### config.mk
export PLATFORM = asap7
export DESIGN_NAME = vga_raster_flat
export DESIGN_NICKNAME = d
export VERILOG_FILES = /design/src/rtl/vga_raster_if.sv /design/src/rtl/vga_raster.sv /design/src/flat_wrapper.sv
export SDC_FILE = /design/constraint.sdc
export NUM_CORES = 1
export LEC_CHECK = 0
export BUFFER_PORTS_ARGS = -buffer_cell BUFx2_ASAP7_75t_R
export CORE_MARGIN = 1
export CORE_UTILIZATION = 58
export CORNER = TC
export CTS_CLUSTER_DIAMETER = 30
export DETAILED_ROUTE_END_ITERATION = 12
export PLACE_DENSITY = 0.84
export SETUP_SLACK_MARGIN = 30.0
export SLEW_MARGIN = 20
export SYNTH_ARGS = -nofsm -noshare
export SYNTH_HDL_FRONTEND = slang
export SYNTH_SLANG_ARGS = --single-unit
### constraint.sdc
# times in ps, capacitances in fF
create_clock -name CLK_100MHz -period 630 [get_ports CLK_100MHz]
set_input_delay 31.5 -clock CLK_100MHz [delete_from_list [all_inputs] [get_ports CLK_100MHz]]
set_output_delay 31.5 -clock CLK_100MHz [all_outputs]
set_load 2 [all_outputs]
### src/rtl/vga_raster_if.sv
// vga_raster_if: pixel-source and DAC-side signals of the raster generator.
// master = vga_raster (drives position/pins), slave = game logic / pins.
interface vga_raster_if;
    logic [7:0]  Pixel;
    logic [11:0] Column;
    logic [11:0] Row;
    logic        HSync;
    logic        VSync;
    logic [2:0]  Red;
    logic [2:0]  Green;
    logic [1:0]  Blue;
    logic        FrameStart;

    modport master (
        input  Pixel,
        output Column, Row, HSync, VSync,
        output Red, Green, Blue, FrameStart
    );

    modport slave (
        output Pixel,
        input  Column, Row, HSync, VSync,
        input  Red, Green, Blue, FrameStart
    );
endinterface

### src/rtl/vga_raster.sv
// vga_raster: VGA raster timing generator. Scans hc/vc, publishes them on
// Column/Row, samples the RRRGGGBB Pixel and registers RGB + syncs.
// Ports: CLK_100MHz, RST_n (sync, active-low), vga (vga_raster_if.master:
//   Pixel in; Column, Row, HSync, VSync, Red, Green, Blue, FrameStart out),
//   PatternSel in (only with VGA_TEST_PATTERN_EN defined: colour-bar source).
module vga_raster #(
    parameter int   H_ACTIVE = 1024,
    parameter int   H_FP     = 24,
    parameter int   H_SYNC   = 136,
    parameter int   H_BP     = 160,
    parameter int   V_ACTIVE = 768,
    parameter int   V_FP     = 3,
    parameter int   V_SYNC   = 6,
    parameter int   V_BP     = 29,
    parameter int   PIX_DIV  = 1,
    parameter logic SYNC_POL = 1'b0
) (
    input  logic         CLK_100MHz,
    input  logic         RST_n,
    vga_raster_if.master vga
`ifdef VGA_TEST_PATTERN_EN
    ,
    input  logic         PatternSel
`endif
);

    localparam int H_TOTAL = H_ACTIVE + H_FP + H_SYNC + H_BP;
    localparam int V_TOTAL = V_ACTIVE + V_FP + V_SYNC + V_BP;
    localparam int DIV_W   = (PIX_DIV > 1) ? $clog2(PIX_DIV) : 1;

    localparam logic [11:0] H_LAST = 12'(H_TOTAL - 1);
    localparam logic [11:0] V_LAST = 12'(V_TOTAL - 1);
    localparam logic [11:0] H_VIS  = 12'(H_ACTIVE);
    localparam logic [11:0] V_VIS  = 12'(V_ACTIVE);
    localparam logic [11:0] HS_BEG = 12'(H_ACTIVE + H_FP);
    localparam logic [11:0] HS_END = 12'(H_ACTIVE + H_FP + H_SYNC);
    localparam logic [11:0] VS_BEG = 12'(V_ACTIVE + V_FP);
    localparam logic [11:0] VS_END = 12'(V_ACTIVE + V_FP + V_SYNC);

    localparam logic [DIV_W-1:0] DIV_LAST = DIV_W'(PIX_DIV - 1);

    logic [DIV_W-1:0] div;
    logic [11:0]      hc;
    logic [11:0]      vc;
    logic             pe;
    logic             h_wrap;
    logic             v_wrap;
    logic             vis;
    logic             hs;
    logic             vs;
    logic [7:0]       pix;

    logic [2:0]       red_q;
    logic [2:0]       green_q;
    logic [1:0]       blue_q;
    logic             hsync_q;
    logic             vsync_q;
    logic             fs_q;

    // With PIX_DIV=1 the divider is stuck at 0 == DIV_LAST, so pe is constant 1.
    assign pe     = (div == DIV_LAST);
    assign h_wrap = (hc == H_LAST);
    assign v_wrap = (vc == V_LAST);
    assign vis    = (hc < H_VIS) && (vc < V_VIS);
    assign hs     = (hc >= HS_BEG) && (hc < HS_END);
    assign vs     = (vc >= VS_BEG) && (vc < VS_END);

`ifdef VGA_TEST_PATTERN_EN
    logic [7:0] bar;

    // Eight 128-pixel-wide bars indexed by hc[9:7].
    always_comb begin
        bar = 8'h00;
        case (hc[9:7])
            3'd0:    bar = 8'hFF;
            3'd1:    bar = 8'hFC;
            3'd2:    bar = 8'h1F;
            3'd3:    bar = 8'h1C;
            3'd4:    bar = 8'hE3;
            3'd5:    bar = 8'hE0;
            3'd6:    bar = 8'h03;
            default: bar = 8'h00;
        endcase
    end

    assign pix = PatternSel ? bar : vga.Pixel;
`else
    assign pix = vga.Pixel;
`endif

    always_ff @(posedge CLK_100MHz) begin
        if (!RST_n) begin
            div <= '0;
        end else if (pe) begin
            div <= '0;
        end else begin
            div <= div + DIV_W'(1);
        end
    end

    always_ff @(posedge CLK_100MHz) begin
        if (!RST_n) begin
            hc <= '0;
            vc <= '0;
        end else if (pe) begin
            if (h_wrap) begin
                hc <= '0;
                vc <= v_wrap ? 12'd0 : vc + 12'd1;
            end else begin
                hc <= hc + 12'd1;
            end
        end
    end

    // Colour and syncs share one register stage so they stay aligned.
    always_ff @(posedge CLK_100MHz) begin
        if (!RST_n) begin
            red_q   <= '0;
            green_q <= '0;
            blue_q  <= '0;
            hsync_q <= ~SYNC_POL;
            vsync_q <= ~SYNC_POL;
            fs_q    <= 1'b0;
        end else begin
            fs_q <= pe && h_wrap && v_wrap;
            if (pe) begin
                red_q   <= vis ? pix[7:5] : 3'd0;
                green_q <= vis ? pix[4:2] : 3'd0;
                blue_q  <= vis ? pix[1:0] : 2'd0;
                hsync_q <= hs ? SYNC_POL : ~SYNC_POL;
                vsync_q <= vs ? SYNC_POL : ~SYNC_POL;
            end
        end
    end

    assign vga.Column     = hc;
    assign vga.Row        = vc;
    assign vga.Red        = red_q;
    assign vga.Green      = green_q;
    assign vga.Blue       = blue_q;
    assign vga.HSync      = hsync_q;
    assign vga.VSync      = vsync_q;
    assign vga.FrameStart = fs_q;

endmodule
### src/flat_wrapper.sv
// flat-port wrapper written by rule: the top's interface ports become plain ports
module vga_raster_flat 
#(
    parameter int   H_ACTIVE = 1024,
    parameter int   H_FP     = 24,
    parameter int   H_SYNC   = 136,
    parameter int   H_BP     = 160,
    parameter int   V_ACTIVE = 768,
    parameter int   V_FP     = 3,
    parameter int   V_SYNC   = 6,
    parameter int   V_BP     = 29,
    parameter int   PIX_DIV  = 1,
    parameter logic SYNC_POL = 1'b0
)
  (CLK_100MHz, RST_n, vga_Pixel, vga_Column, vga_Row, vga_HSync, vga_VSync, vga_Red, vga_Green, vga_Blue, vga_FrameStart);
  vga_raster_if vga_i ();
  input  logic CLK_100MHz;
  input  logic RST_n;
  input wire logic [$bits(vga_i.Pixel)-1:0] vga_Pixel;
  output wire logic [$bits(vga_i.Column)-1:0] vga_Column;
  output wire logic [$bits(vga_i.Row)-1:0] vga_Row;
  output wire logic [$bits(vga_i.HSync)-1:0] vga_HSync;
  output wire logic [$bits(vga_i.VSync)-1:0] vga_VSync;
  output wire logic [$bits(vga_i.Red)-1:0] vga_Red;
  output wire logic [$bits(vga_i.Green)-1:0] vga_Green;
  output wire logic [$bits(vga_i.Blue)-1:0] vga_Blue;
  output wire logic [$bits(vga_i.FrameStart)-1:0] vga_FrameStart;
  assign vga_i.Pixel = vga_Pixel;
  assign vga_Column = vga_i.Column;
  assign vga_Row = vga_i.Row;
  assign vga_HSync = vga_i.HSync;
  assign vga_VSync = vga_i.VSync;
  assign vga_Red = vga_i.Red;
  assign vga_Green = vga_i.Green;
  assign vga_Blue = vga_i.Blue;
  assign vga_FrameStart = vga_i.FrameStart;
  vga_raster #(.H_ACTIVE(H_ACTIVE), .H_FP(H_FP), .H_SYNC(H_SYNC), .H_BP(H_BP), .V_ACTIVE(V_ACTIVE), .V_FP(V_FP), .V_SYNC(V_SYNC), .V_BP(V_BP), .PIX_DIV(PIX_DIV), .SYNC_POL(SYNC_POL)) u_core (.CLK_100MHz(CLK_100MHz), .RST_n(RST_n), .vga(vga_i));
endmodule
==> impl_metrics.env <==
export IMPL_outcome="finished clean"
export IMPL_post_detailed_placement_half_perimeter_wirelength_um=318.8
export IMPL_yosys_cell_types_count=24
export IMPL_n_fill_cell=235
export IMPL_yosysWarnings=1
export IMPL_hold_viol=0
export IMPL_setup_viol=0
export IMPL_power_leakage_uw=0.02802
export IMPL_place_worst_setup_slack_ps=242.8
export IMPL_placed_cells_incl_taps=287
export IMPL_postLayoutCellArea_um2=29.79
export IMPL_num_vias=1821
export IMPL_cts_root_buf="BUFx2_ASAP7_75t_R"
export IMPL_synth_fp_nets=217
export IMPL_die_y_um=8.619
export IMPL_hp_class="in -> reg"
export IMPL_criticalPathCategory="reg -> reg"
export IMPL_maxUsedRoutingLayer="M5"
export IMPL_worst_setup_end_kind="register"
export IMPL_grt_pass1_wl_um=700
export IMPL_post_synth_and_or_nand_nor_area_fraction_pct=31.96
export IMPL_cts_inserted_buffers=5
export IMPL_antenna_left=0
export IMPL_num_rows=24
export IMPL_cts_tree="built"
export IMPL_core_um2=42.69
export IMPL_finalNetCount=256
export IMPL_areaGrowthSynthToFinish_pct=17.21
export IMPL_track_usage_pct=7.220
export IMPL_ctsLongestPathBuffers=2
export IMPL_syn_area_um2=25.41
export IMPL_post_dp_cell_area_um2=29.07
export IMPL_clk_transition_reported_paths_ps=33
export IMPL_synth_compound_gate_area_share_pct=11.53
export IMPL_die_width_um=8.619
export IMPL_antenna_cells=0
export IMPL_synth_area_per_cell_um2=0.1228
export IMPL_design_die_area_um2=74.29
export IMPL_rsz_0062_raised_after_global_routing="no"
export IMPL_port_buffers=44
export IMPL_final_layout_setup_total_negative_slack_ps=0
export IMPL_drt_iter0_drc=41
export IMPL_grt_start_max_net_pins=32
export IMPL_netlist_top_cells_area="DFFHQNx1_ASAP7_75t_R (41%), AND3x1_ASAP7_75t_R (7.2%), INVx1_ASAP7_75t_R (6.2%)"
export IMPL_final_cell_count_no_fill=295
export IMPL_drc=0
export IMPL_layout_drive_gt1_share_pct=34.41
export IMPL_drt_pass1_iterations=2
export IMPL_power_density_mw_per_mm2=3932
export IMPL_synth_comb_area_leader="simple AND/OR/NAND/NOR gates"
export IMPL_cts_htree_levels=2
export IMPL_detail_route_wl_per_cell_um=1.431
export IMPL_maxSlewViolCount=0
export IMPL_critical_path_peak_fanout=21
export IMPL_fin_ws_ps=238.4
export IMPL_seq_area_frac_synth_pct=41.31
export IMPL_cts_setup_buffers=0
export IMPL_post_synth_xor_area_fraction_pct=5.106
export IMPL_hold_bufs_inserted_after_cts=0
export IMPL_start_kind="register"
export IMPL_cap_viol_max_count=0
export IMPL_clock_sinks=36
export IMPL_yosys_top_cell_area_share_pct=41.31
export IMPL_ir_worst_vdd_mv=0.7892
export IMPL_timing_slew_headroom_pct=47.55
export IMPL_routed_wl_um=422
export IMPL_synth_adder_area_share_pct=0
export IMPL_wl_m3_um=186
export IMPL_post_route_period_util_pct=62.16
export IMPL_grt_pass1_vias=1655
export IMPL_cts_resized_gates=0
export IMPL_detailroute_wirelength_m4_um=46
export IMPL_fmaxAchievable_ghz=2.554
export IMPL_floorplan_initialDensity_pct=59.53
export IMPL_timing_critical_path_arrival_ps=430
export IMPL_finalWeightedCongestion=0.5028
export IMPL_m2Wirelength_um=170
export IMPL_required_time_at_the_endpoint_of_the_critical_path_ps=669
export IMPL_finalClockSkew_ps=5.712
export IMPL_post_synth_top_area_cell="DFFHQNx1_ASAP7_75t_R"
export IMPL_period_needed_ps=391.6
export IMPL_i_o_pin_count=45
export IMPL_insertion_delay_ps=53
export IMPL_globalRouteOverflowTotal=0
export IMPL_yosys_register_bits=36
export IMPL_netlist_instances=207
export IMPL_timing_worst_slew_pin_value_ps=167.8
export IMPL_route_detailed_vias_per_inst=6.173
synth_stat cells:
cell / count
OR3x1_ASAP7_75t_R: 8
TIELOx1_ASAP7_75t_R: 1
OAI21x1_ASAP7_75t_R: 10
AND2x2_ASAP7_75t_R: 9
OR4x1_ASAP7_75t_R: 7
OR5x1_ASAP7_75t_R: 8
BUFx6f_ASAP7_75t_R: 1
AO32x1_ASAP7_75t_R: 1
AOI21x1_ASAP7_75t_R: 2
OA21x2_ASAP7_75t_R: 9
DFFHQNx1_ASAP7_75t_R: 36
AND4x1_ASAP7_75t_R: 5
AND5x1_ASAP7_75t_R: 2
AND3x1_ASAP7_75t_R: 21
XNOR2x2_ASAP7_75t_R: 7
XNOR2x1_ASAP7_75t_R: 1
OA211x2_ASAP7_75t_R: 2
INVx1_ASAP7_75t_R: 36
OR2x2_ASAP7_75t_R: 5
NOR2x1_ASAP7_75t_R: 10
NAND2x1_ASAP7_75t_R: 11
OR5x2_ASAP7_75t_R: 1
AO21x1_ASAP7_75t_R: 3
BUFx2_ASAP7_75t_R: 11
worst max-delay path, cell delays in order, from the launching register on:
cell and delay, ps:
DFFHQNx1_ASAP7_75t_R 128, INVx1_ASAP7_75t_R 38, OR5x2_ASAP7_75t_R 82, OR5x1_ASAP7_75t_R 67, XNOR2x2_ASAP7_75t_R 35, AND3x1_ASAP7_75t_R 24
final timing paths:
path                                                         from                            endpoint  slack (ps)  depth (start not counted)
worst min-delay path                                 vga_Pixel[2]    u_core.vga.Green[0]$_SDFFE_PN0N_          12                          3
worst max-delay path                        u_core.div$_SDFF_PN0_  u_core.vga.Column[10]$_SDFFE_PN0N_         238                          5
worst max register to register              u_core.div$_SDFF_PN0_  u_core.vga.Column[10]$_SDFFE_PN0N_         238                          5
worst min register to register  u_core.vga.Column[4]$_SDFFE_PN0N_   u_core.vga.Column[4]$_SDFFE_PN0N_          69                          2
through the flow:
step	hold slack [ps]	util, %	total power, uW
CTS	10.34	69.77	117.8
global route	6.957	69.77	120.3
global placement	70.06	68.10	81.02
detailed placement	70.66	68.10	81.11
floorplan	52.12	-	78.62
finish	12.19	69.77	117.1
placed cells by master, fill, tap and decap left out, drive strengths merged:
cell / n
AND2: 9
AND3: 21
AND4: 5
AND5: 2
AO21: 3
AO32: 1
AOI21: 2
BUF: 51
DFFHQN: 36
INV: 37
NAND2: 11
NOR2: 10
OA21: 9
OA211: 2
OAI21: 10
OR2: 5
OR3: 8
OR4: 7
OR5: 9
TIELO: 1
XNOR2: 8
layer usage:
layer	GRT usage [%]	up-vias
M7	0	-
M4	3.212	27
M1	-	764
M5	2.965	0
M6	0	0
M2	16.25	912
M3	13.04	118
final cells by class:
| type | instances | area, um2 | share of cell area [%] |
|---|---|---|---|
| multi-input cells | 122 | 12.35 | 41.46 |
| inverters | 36 | 1.575 | 5.286 |
| repair buffers | 44 | 3.208 | 10.77 |
| well taps | 48 | 1.400 | 4.699 |
| clock inverters | 1 | 0.07290 | 0.2447 |
| tie cells | 1 | 0.04374 | 0.1468 |
| clock buffers | 7 | 0.6415 | 2.154 |
| flip-flops and latches | 36 | 10.50 | 35.24 |
state kept, by name (all words and copies together) (netlist names):
register               flops
u_core.vga.FrameStart      1
u_core.vga.Green           3
u_core.vga.Blue            2
u_core.vga.HSync           1
u_core.vga.Column         12
u_core.div                 1
u_core.vga.VSync           1
u_core.vga.Row            12
u_core.vga.Red             3
logic make-up (layout without fill, tap and decap cells):
logic type,after synthesis,in the layout
compound gates,27,27
xor+xnor,8,8
buf+inv,48,88
flops,36,36
other cells,1,1
simple gates,87,87
where the power goes:
| group | switching, uW | internal [uW] |
|---|---|---|
| Sequential | 1.68 | 68.4 |
| Combinational | 3.68 | 4.26 |
| Clock | 22.2 | 16.9 |
No activity file was read; power rests on OpenSTA's default activity.
